## src/rtl/accel_pkg.sv

```systemverilog
// Shared accelerator constants and the state type for the Taylor-series e^x sequencer.
package accel_pkg;

    localparam logic [15:0] Q88_ONE         = 16'h0100;
    localparam logic [15:0] Q88_SAT         = 16'hFFFF;
    localparam int unsigned RECIP_ROM_DEPTH = 12;

    typedef enum logic [2:0] {
        ST_IDLE,
        ST_MULX,
        ST_MULR,
        ST_ACC,
        ST_DONE
    } exp_taylor_seq_state;

endpackage

```

## src/rtl/exp_taylor_seq_q88_mul.sv

```systemverilog
// Unsigned Q8.8 x Q8.8 multiply: truncates to Q8.8, saturates when the integer part overflows.
module q88_mul
    import accel_pkg::*;
(
    input  logic [15:0] a_i,
    input  logic [15:0] b_i,
    output logic [15:0] p_o,
    output logic        sat_o
);

    logic [31:0] prod;

    assign prod  = {16'b0, a_i} * {16'b0, b_i};
    assign sat_o = |prod[31:24];
    assign p_o   = sat_o ? Q88_SAT : prod[23:8];

endmodule

```

## src/rtl/exp_taylor_seq.sv

```systemverilog
// Iterative e^x = sum x^n/n! evaluator in unsigned Q8.8, reading 1/n from an external ROM.
module exp_taylor_seq
    import accel_pkg::*;
#(
    parameter int unsigned N_TERMS = 12,
    parameter int unsigned DW      = 16
) (
    input  logic          clk,
    input  logic          rst,
    input  logic          start,
    input  logic [DW-1:0] x_in,
    output logic [3:0]    rom_addr,
    input  logic [DW-1:0] rom_data,
    output logic          busy,
    output logic          done,
    output logic [DW-1:0] result,
    output logic          ovf
);

    exp_taylor_seq_state state_q;
    logic [15:0] x_q, term_q, sum_q, result_q;
    logic [3:0]  n_q;
    logic        busy_q, done_q, ovf_q;

    logic [15:0] mul_b, mul_p;
    logic        mul_sat;
    logic [16:0] sum_d;

    // One multiplier shared by both product steps; operand B selects x or 1/n.
    assign mul_b = (state_q == ST_MULR) ? rom_data : x_q;

    q88_mul u_mul (
        .a_i   (term_q),
        .b_i   (mul_b),
        .p_o   (mul_p),
        .sat_o (mul_sat)
    );

    assign sum_d = {1'b0, sum_q} + {1'b0, term_q};

    always_comb begin
        rom_addr = '0;
        if (state_q == ST_MULR) begin
            rom_addr = n_q - 4'd1;
        end
    end

    always_ff @(posedge clk) begin
        if (rst) begin
            state_q  <= ST_IDLE;
            x_q      <= '0;
            term_q   <= '0;
            sum_q    <= '0;
            n_q      <= '0;
            result_q <= '0;
            busy_q   <= 1'b0;
            done_q   <= 1'b0;
            ovf_q    <= 1'b0;
        end else begin
            done_q <= 1'b0;
            case (state_q)
                ST_IDLE: begin
                    if (start) begin
                        x_q      <= x_in;
                        term_q   <= Q88_ONE;
                        sum_q    <= Q88_ONE;
                        n_q      <= 4'd1;
                        ovf_q    <= 1'b0;
                        result_q <= '0;
                        busy_q   <= 1'b1;
                        state_q  <= ST_MULX;
                    end
                end
                ST_MULX: begin
                    term_q  <= mul_p;
                    ovf_q   <= ovf_q | mul_sat;
                    state_q <= ST_MULR;
                end
                ST_MULR: begin
                    term_q  <= mul_p;
                    ovf_q   <= ovf_q | mul_sat;
                    state_q <= ST_ACC;
                end
                ST_ACC: begin
                    sum_q <= sum_d[16] ? Q88_SAT : sum_d[15:0];
                    ovf_q <= ovf_q | sum_d[16];
                    if (n_q == 4'(N_TERMS)) begin
                        state_q <= ST_DONE;
                    end else begin
                        n_q     <= n_q + 4'd1;
                        state_q <= ST_MULX;
                    end
                end
                ST_DONE: begin
                    result_q <= sum_q;
                    done_q   <= 1'b1;
                    busy_q   <= 1'b0;
                    state_q  <= ST_IDLE;
                end
                default: state_q <= ST_IDLE;
            endcase
        end
    end

    assign busy   = busy_q;
    assign done   = done_q;
    assign result = result_q;
    assign ovf    = ovf_q;

endmodule

```

## config.mk

```make
export PLATFORM = asap7
export DESIGN_NAME = exp_taylor_seq
export DESIGN_NICKNAME = d
export VERILOG_FILES = /design/src/rtl/accel_pkg.sv /design/src/rtl/exp_taylor_seq_q88_mul.sv /design/src/rtl/exp_taylor_seq.sv
export SDC_FILE = /design/constraint.sdc
export NUM_CORES = 1
export LEC_CHECK = 0
export BUFFER_PORTS_ARGS = -buffer_cell BUFx2_ASAP7_75t_R
export CORE_ASPECT_RATIO = 1.2
export CORE_MARGIN = 0.75
export CORE_UTILIZATION = 40
export CORNER = TC
export DETAILED_ROUTE_END_ITERATION = 6
export GPL_ROUTABILITY_DRIVEN = 0
export GPL_TIMING_DRIVEN = 0
export PLACE_DENSITY = 0.56
export SYNTH_ARGS = -nofsm -noshare
export SYNTH_HDL_FRONTEND = slang
export SYNTH_SLANG_ARGS = --single-unit
```

## constraint.sdc

```tcl
# times in ps, capacitances in fF
create_clock -name clk -period 2060 [get_ports clk]
set_input_delay 206 -clock clk [delete_from_list [all_inputs] [get_ports clk]]
set_output_delay 206 -clock clk [all_outputs]
set_load 1 [all_outputs]
```

==> results.md, run 1 <==
* Status: complete, no violations
* First DRT Iteration DRCs at 255
* Slew Limit Fails at 0
* RR Endpoint: ovf
* Clk slew on worst S/H paths at 21 ps
* Antenna diodes at 0
* DR pass1 iterations at 4
* Post-synth net total at 1991
* CTS tree: built
* Ys Warns at 1
* Final WL at 4.59 mm
* Vias at 14000
* Worst EP required at 2112 ps
* Nets at 2059
* Cell depth of the worst hold path at 1
* Fmax at 0.785 GHz
* Max Cap Violations at 0
* Slew @ Worst Pin at 172 ps
* Top delay family on crit path: buffers and inverters
* Largest net degree at the start of global routing at 16
* Via-to-Cell Ratio at 6.94
* DRC violations left at 0
* Synth Register Bits at 74
* Crit. End Element: flop
* DP HPWL at 3.85 mm
* PortBufs at 57
* Worst reg-to-reg path cell count at 34
* TritonCTS Sinks at 74
* Core Area at 485 um2
* Worst Setup Start Kind: flop
* Synth Instances at 1764
* Worst EP arrival at 1326 ps
* Setup Total Neg Slack at 0 ps
* Die ar. at 561 um2
* Util after Layout at 0.431
* Wire per inst at 2.28 um
* GRT Total Usage at 0.101
* Relative slew slack at 0.462
* Final hold violations at 0
* Num CTS Buffers at 9
* Ratio of cells with drive above 1 in the final layout at 0.309
* Clk root buf: BUFx8
* Chip Height at 25.8 um
* Ys async rst share at 0
* WS Path Type: reg2reg
* Vias in the first global route at 13500
* Setup violations, final at 0
* Hold Path End: result[9]
* Multi-input gate area at 150 um2
* Row count at 89
* DRT antenna net count at 0
* CP max FO at 10
* Syn Area/Cell at 0.112 um2
* First-pass GRT wire length at 7.21 mm
* RSZ-0062 raised after global routing: no
* Area of the mapped netlist at 197 um2
* Worst Hold Class: reg2reg
* Final period utilization at 0.619
* Clk_skew at 5.47 ps
* Number of setup buffers added after CTS at 0
* Clock Latency Late Sink at 59 ps
* Critical-path top delay cell: FAx1
* R2R Path Start: state_q[2]
* Post-route minimum period at 1275 ps
* # resized after CTS at 0
* Area grow syn2layout at 6.32%
* Overflow after GRT at 0
* CTS Hold Bufs at 0
* IO Pins at 58
* Sequential cell area at 21.6 um2
* FILL cells at 2678
* Die W at 21.7 um
* Critical path startpoint: state_q[2]
* Worst path bufs/invs at 13
* Commonest register cell after synthesis: DFFHQNx1
* Synth unique cells at 39
* Sequential area share after synthesis at 0.110
* Initial core utilization at 0.405
* Worst-case register-to-register setup slack at 785 ps
* Worst path most repeated cell: FAx1
* Worst path max stage delay at 127 ps
* Hold path start: result[9]
* # H-tree levels at 3
* CTS max path bufs at 2
area by class of cell:
type	count	share of cell area
Timing Repair Buffer	57	0.0199
Buffer	105	0.0404
Tap cell	178	0.0248
Clock buffer	10	0.00962
Clock inverter	6	0.00516
Inverter	379	0.0797
Sequential cell	74	0.103
Multi-Input combinational cell	1206	0.717
cells in the final DEF, fill, tap and decap left out, types with 48 or more instances in the layout:
| cell | netlist | final |
|---|---|---|
| INVx1 | 375 | 375 |
| FAx1 | 192 | 192 |
| AO21x1 | 58 | 58 |
| AND2x2 | 48 | 48 |
| XOR2x2 | 51 | 51 |
| AND3x1 | 50 | 50 |
| BUFx2 | 94 | 151 |
| XNOR2x2 | 69 | 69 |
| NAND2x1 | 72 | 72 |
| NOR2x1 | 278 | 278 |
| OR2x2 | 60 | 60 |
| DFFHQNx1 | 74 | 74 |
| OR3x1 | 51 | 51 |
per-layer routing:
metal,vias up,global-route usage,wire (um)
M4,45,0.0158,296
M2,8183,0.222,1680
M1,5173,-,-
M3,581,0.232,2560
M5,0,0.0147,58
M6,0,0,0
M7,-,0,0
worst max-delay path by stage:
stage                     cells past startpoint  slack (ps)         to
after floorplan                              29         905        ovf
after global placement                       30         782  term_q[4]
after detailed placement                     30         775  term_q[1]
after CTS                                    34         794  term_q[0]
after global routing                         34         735  term_q[0]
final                                        34         785        ovf
synthesized netlist by cell type (15+ instances only):
cell type  number  share of area
AO21x1         58          0.026
OAI22x1        15          0.011
FAx1          192           0.20
OA31x2         25          0.028
DFFHQNx1       74           0.11
OA21x2         46          0.024
MAJx2          33          0.022
NAND2x1        72          0.032
OA211x2        35          0.021
INVx1         375          0.083
AND3x1         50          0.022
XNOR2x2        69          0.056
AND2x2         48          0.021
XOR2x2         51          0.042
OR3x1          51          0.023
OAI21x1        21          0.012
BUFx2          94          0.035
OR2x2          60          0.027
NOR2x1        278           0.12
AOI21x1        18          0.011
worst reg2reg max path: cells and delay by family, from the launching register on:
family | cells | stage delay (ps)
AOI/OAI and AO/OA | 4 | 92
xor gates and xnor gates | 1 | 71
adders and majority gates | 6 | 358
buffers and inverters | 13 | 371
DFF | 1 | 76
and+or+nand+nor | 10 | 301
cell families (layout without fill, tap and decap cells):
family	after synthesis	count (layout)	share of synthesized area
buffers and inverters	484	557	0.128
flip-flops	74	74	0.110
AND/OR/NAND/NOR	600	600	0.273
AO/OA/AOI/OAI	261	261	0.171
adder cells (fa/ha/maj)	225	225	0.221
XOR/XNOR	120	120	0.0978
flip-flops by register name, indices dropped and copies added (netlist names):
register / count
done: 1
sum_q: 16
state_q: 3
x_q: 16
ovf: 1
term_q: 16
result: 16
busy: 1
n_q: 4
through the flow:
stage	cell area (um2)	cells	setup slack [ps]	hold WS, ps
3_5_place_dp	206	1999	775	52.6
5_1_grt	209	2015	735	54.7
2_1_floorplan	197	1764	905	51.3
6_report	209	2015	785	52.5
3_3_place_gp	206	1999	782	52.8
4_1_cts	209	2015	794	53.3
Power of run 1 is not shown: default switching activity piles up to over one toggle a cycle in this logic, so the estimate is an artifact.
==> run 2, diff against run 1 <==
- clock period: 2060 -> 1185 ps (I/O delays scaled with it)
==> run 2 against run 1 <==
Net effect:
- wire length about the same
- final cell count up 0.40%
- clock skew up 0.37 ps
- first-iteration DRC count rose by 6.7%
- critical path type unchanged
- largest cell class unchanged
- setup slack lost 740 ps
- die area did not move
==> results.md, run 2 (same netlist as run 1, synthesis figures left out) <==
* Worst path max stage delay at 99 ps
* Worst Hold Class: reg2reg
* Overflow after GRT at 0
* Chip Height at 25.8 um
* Worst EP required at 1230 ps
* Num CTS Buffers at 9
* First-pass GRT wire length at 7.20 mm
* Relative slew slack at 0.461
* Clk_skew at 5.84 ps
* Clk slew on worst S/H paths at 21 ps
* Clk root buf: BUFx8
* Fmax at 0.881 GHz
* CTS Hold Bufs at 0
* # H-tree levels at 3
* Worst Setup Start Kind: flop
* RSZ-0062 raised after global routing: no
* Crit. End Element: flop
* Row count at 89
* Status: complete, no violations
* TritonCTS Sinks at 74
* Most common cell after layout, fill and taps aside: INVx1
* Die W at 21.7 um
* Final hold violations at 0
* Core Area at 485 um2
* Initial core utilization at 0.405
* DRC violations left at 0
* PortBufs at 57
* Vias in the first global route at 13500
* CTS max path bufs at 2
* First DRT Iteration DRCs at 272
* Critical-path top delay cell: FAx1
* Worst EP arrival at 1179 ps
* Max Cap Violations at 0
* Most frequent cells in the layout: INVx1 (375), NOR2x1 (278), FAx1 (192), BUFx2 (136), DFFHQNx1 (73)
* Clock Latency Late Sink at 60 ps
* Die ar. at 561 um2
* Final period utilization at 0.958
* Final WL at 4.59 mm
* Area grow syn2layout at 6.86%
* DRT antenna net count at 0
* Antenna diodes at 0
* Slew Limit Fails at 0
* CP max FO at 18
* Ratio of cells with drive above 1 in the final layout at 0.313
* Slew @ Worst Pin at 172 ps
* Setup violations, final at 0
* Vias at 14000
* Via-to-Cell Ratio at 6.93
* CTS tree: built
* Nets at 2067
* Util after Layout at 0.433
* GRT Total Usage at 0.101
* Largest net degree at the start of global routing at 18
* DR pass1 iterations at 4
* Wire per inst at 2.27 um
* Worst path most repeated cell: BUFx3
* WS Path Type: reg2reg
* IO Pins at 58
* Post-route minimum period at 1135 ps
* DP HPWL at 3.85 mm
* Worst-case register-to-register setup slack at 50 ps
[run 2: worst paths after layout]
kind / endpoint / start / cells past startpoint
worst min register to register: result[9] / result[9] / 1
worst max-delay path: term_q[0] / state_q[0] / 27
worst min-delay path: result[9] / result[9] / 1
worst max register to register: term_q[0] / state_q[0] / 27
[run 2: critical path: cells and delay by family (launching register included)]
| family | cells | cell delay [ps] |
|---|---|---|
| compound gates | 8 | 276 |
| fa+ha+maj | 3 | 228 |
| simple gates | 5 | 190 |
| xor+xnor | 3 | 129 |
| buf+inv | 8 | 219 |
| flops | 1 | 55 |
[run 2: per-stage QoR]
step                TNS, ps  std cells  hold WS, ps  cell area [um2]  setup slack, ps
floorplan                 0       1764         51.3              197             54.5
global placement       -987       1999         52.8              206            -67.9
detailed placement    -1056       1999         52.6              206            -71.6
CTS                       0       2019         53.3              210            0.800
global route              0       2023         54.7              210             6.59
finish                    0       2023         52.5              210             50.0
[run 2: what timing repair did]
item | CTS | global route
setup buffers | 8 | 5
pin swaps | 6 | 6
gates resized for setup | 2 | 14
endpoints found under the setup margin | 17 | 17
[run 2: area by class of cell]
| type | instances | area (um2) |
|---|---|---|
| clock inverter | 6 | 1.08 |
| tap | 178 | 5.19 |
| timing repair buffer | 70 | 5.29 |
| sequential | 74 | 21.6 |
| inverter | 379 | 16.7 |
| buffer | 100 | 8.35 |
| multi-input combinational | 1206 | 150 |
| fill | 2679 | 275 |
| clock buffer | 10 | 2.01 |
[run 2: metal layers]
metal,global-route usage,part of all wire,vias up,wire length [um]
M2,0.221,0.37,8212,1690
M4,0.0152,0.060,45,275
M5,0.0142,0.012,0,57
M1,-,-,5188,-
M7,0,0,-,0
M6,0,0,0,0
M3,0.232,0.56,575,2560
Power of run 2 is left out for the same reason.
==> run 3, diff against run 2 <==
- CORE_UTILIZATION: 40 -> 45
- PLACE_DENSITY: 0.56 -> 0.61
- REMOVE_ABC_BUFFERS: unset -> 1
==> run 3 against run 2 <==
Net effect:
- sequential share of layout area up 0.19 points
- wire length down 6.9%
- critical path type unchanged
- global-route usage up 0.33 points
==> results.md, run 3 (same netlist as run 1, synthesis figures left out) <==
* WHS at 52.9 ps
* WS Path Type: reg2reg
* Die W at 20.6 um
* Via-to-Cell Ratio at 7.07
* Largest net degree at the start of global routing at 43
* Critical path startpoint: state_q[1]
* Die ar. at 502 um2
* Worst Setup Start Kind: flop
* M4 WL at 410 um
* Final WL at 4.27 mm
* Clk slew on worst S/H paths at 18 ps
* Final hold violations at 0
* Cell depth of the worst hold path at 1
* DRC violations left at 0
* Worst reg-to-reg path cell count at 29
* Most frequent cells in the layout: INVx1 (375), NOR2x1 (278), FAx1 (192), NAND2x1 (72), DFFHQNx1 (71)
* Nets at 2015
* PortBufs at 57
* Setup violations, final at 0
* Placed instance area at 198 um2
* DR pass1 iterations at 4
* Util after Layout at 0.478
* Finished Cell Area at 207 um2
* Post-route minimum period at 1129 ps
* M3 WL post-DR at 2.30 mm
* Area grow syn2layout at 5.08%
* GRT Total Usage at 0.104
* CTS tree: built
* Vias at 13900
* Overflow after GRT at 0
* Worst path most repeated cell: FAx1
* Final period utilization at 0.953
* FILL cells at 2357
* Clk_skew at 5.03 ps
* Antenna diodes at 0
* Chip Height at 24.4 um
* Ratio of cells with drive above 1 in the final layout at 0.301
* Wire per inst at 2.18 um
* DP HPWL at 3.20 mm
* Multi-input gate area at 150 um2
* # H-tree levels at 3
* RSZ-0062 raised after global routing: no
* Core Area at 432 um2
* Vias in the first global route at 13200
* Row count at 84
* Clock Latency Late Sink at 61 ps
* Num CTS Buffers at 9
* TritonCTS Sinks at 74
* Relative slew slack at 0.0490
* Max Cap Violations at 0
* CTS max path bufs at 2
* Most common cell after layout, fill and taps aside: INVx1
* RR Endpoint: term_q[8]
* First-pass GRT wire length at 6.71 mm
* Slew Limit Fails at 0
* Sequential cell area at 21.6 um2
* DRT antenna net count at 0
* Worst path max stage delay at 100 ps
* Initial core utilization at 0.455
* Slew @ Worst Pin at 304 ps
* Status: complete, no violations
* CP max FO at 19
* Fmax at 0.885 GHz
* Worst Hold Class: reg2reg
* Worst EP arrival at 1184 ps
* M2 wire length at 1.51 mm
* IO Pins at 58
* Worst-case register-to-register setup slack at 56 ps
* Worst EP required at 1239 ps
* First DRT Iteration DRCs at 316
* Worst setup path endpoint: term_q[8]
* Critical-path top delay cell: DFFHQNx2
* Clk root buf: BUFx8
* Crit. End Element: flop
* R2R Path Start: state_q[1]
[run 3: timing repair]
item / CTS / global route
hold buffers: 0 / 0
resized for setup: 19 / 0
setup buffers: 11 / 46
pin swaps: 5 / 7
gates cloned: 0 / 2
setup endpoints to repair: 17 / 17
[run 3: worst min path at each step]
stage                from         end  slack (ps)
6_report       result[13]  result[13]          53
3_5_place_dp    result[6]   result[6]          52
5_1_grt         result[1]   result[1]          55
3_3_place_gp    result[9]   result[9]          53
2_1_floorplan  result[10]  result[10]          51
4_1_cts        result[15]  result[15]          53
[run 3: cell type report]
class | instances | area share
sequential | 74 | 0.105
inverter | 379 | 0.0806
tap | 168 | 0.0237
multi-input combinational | 1208 | 0.728
clock buffer | 10 | 0.00973
timing repair buffer | 116 | 0.0483
clock inverter | 6 | 0.00522
[run 3: metal layers]
layer	vias to the layer above	track usage	part of all wire
M6	0	0	0
M5	0	0.0147	0.012
M3	753	0.233	0.54
M1	5090	-	-
M4	57	0.0212	0.096
M2	7961	0.232	0.35
M7	-	0	0
[run 3: critical path: cells and delay by family (launching register included)]
kind,cells,cell delay [ps]
xor gates and xnor gates,2,65
buffers and inverters,8,191
adders and majority gates,6,302
and+or+nand+nor,9,318
DFF,1,100
AOI/OAI and AO/OA,4,128
[run 3: metrics by stage]
step,TNS (ps),setup slack [ps],cells
floorplan,-1161,-68.3,1659
global placement,-3910,-231,1884
detailed placement,-4068,-241,1886
CTS,0,7.39,1913
global route,0,6.12,1961
finish,0,55.6,1961
Power of run 3 is left out for the same reason.
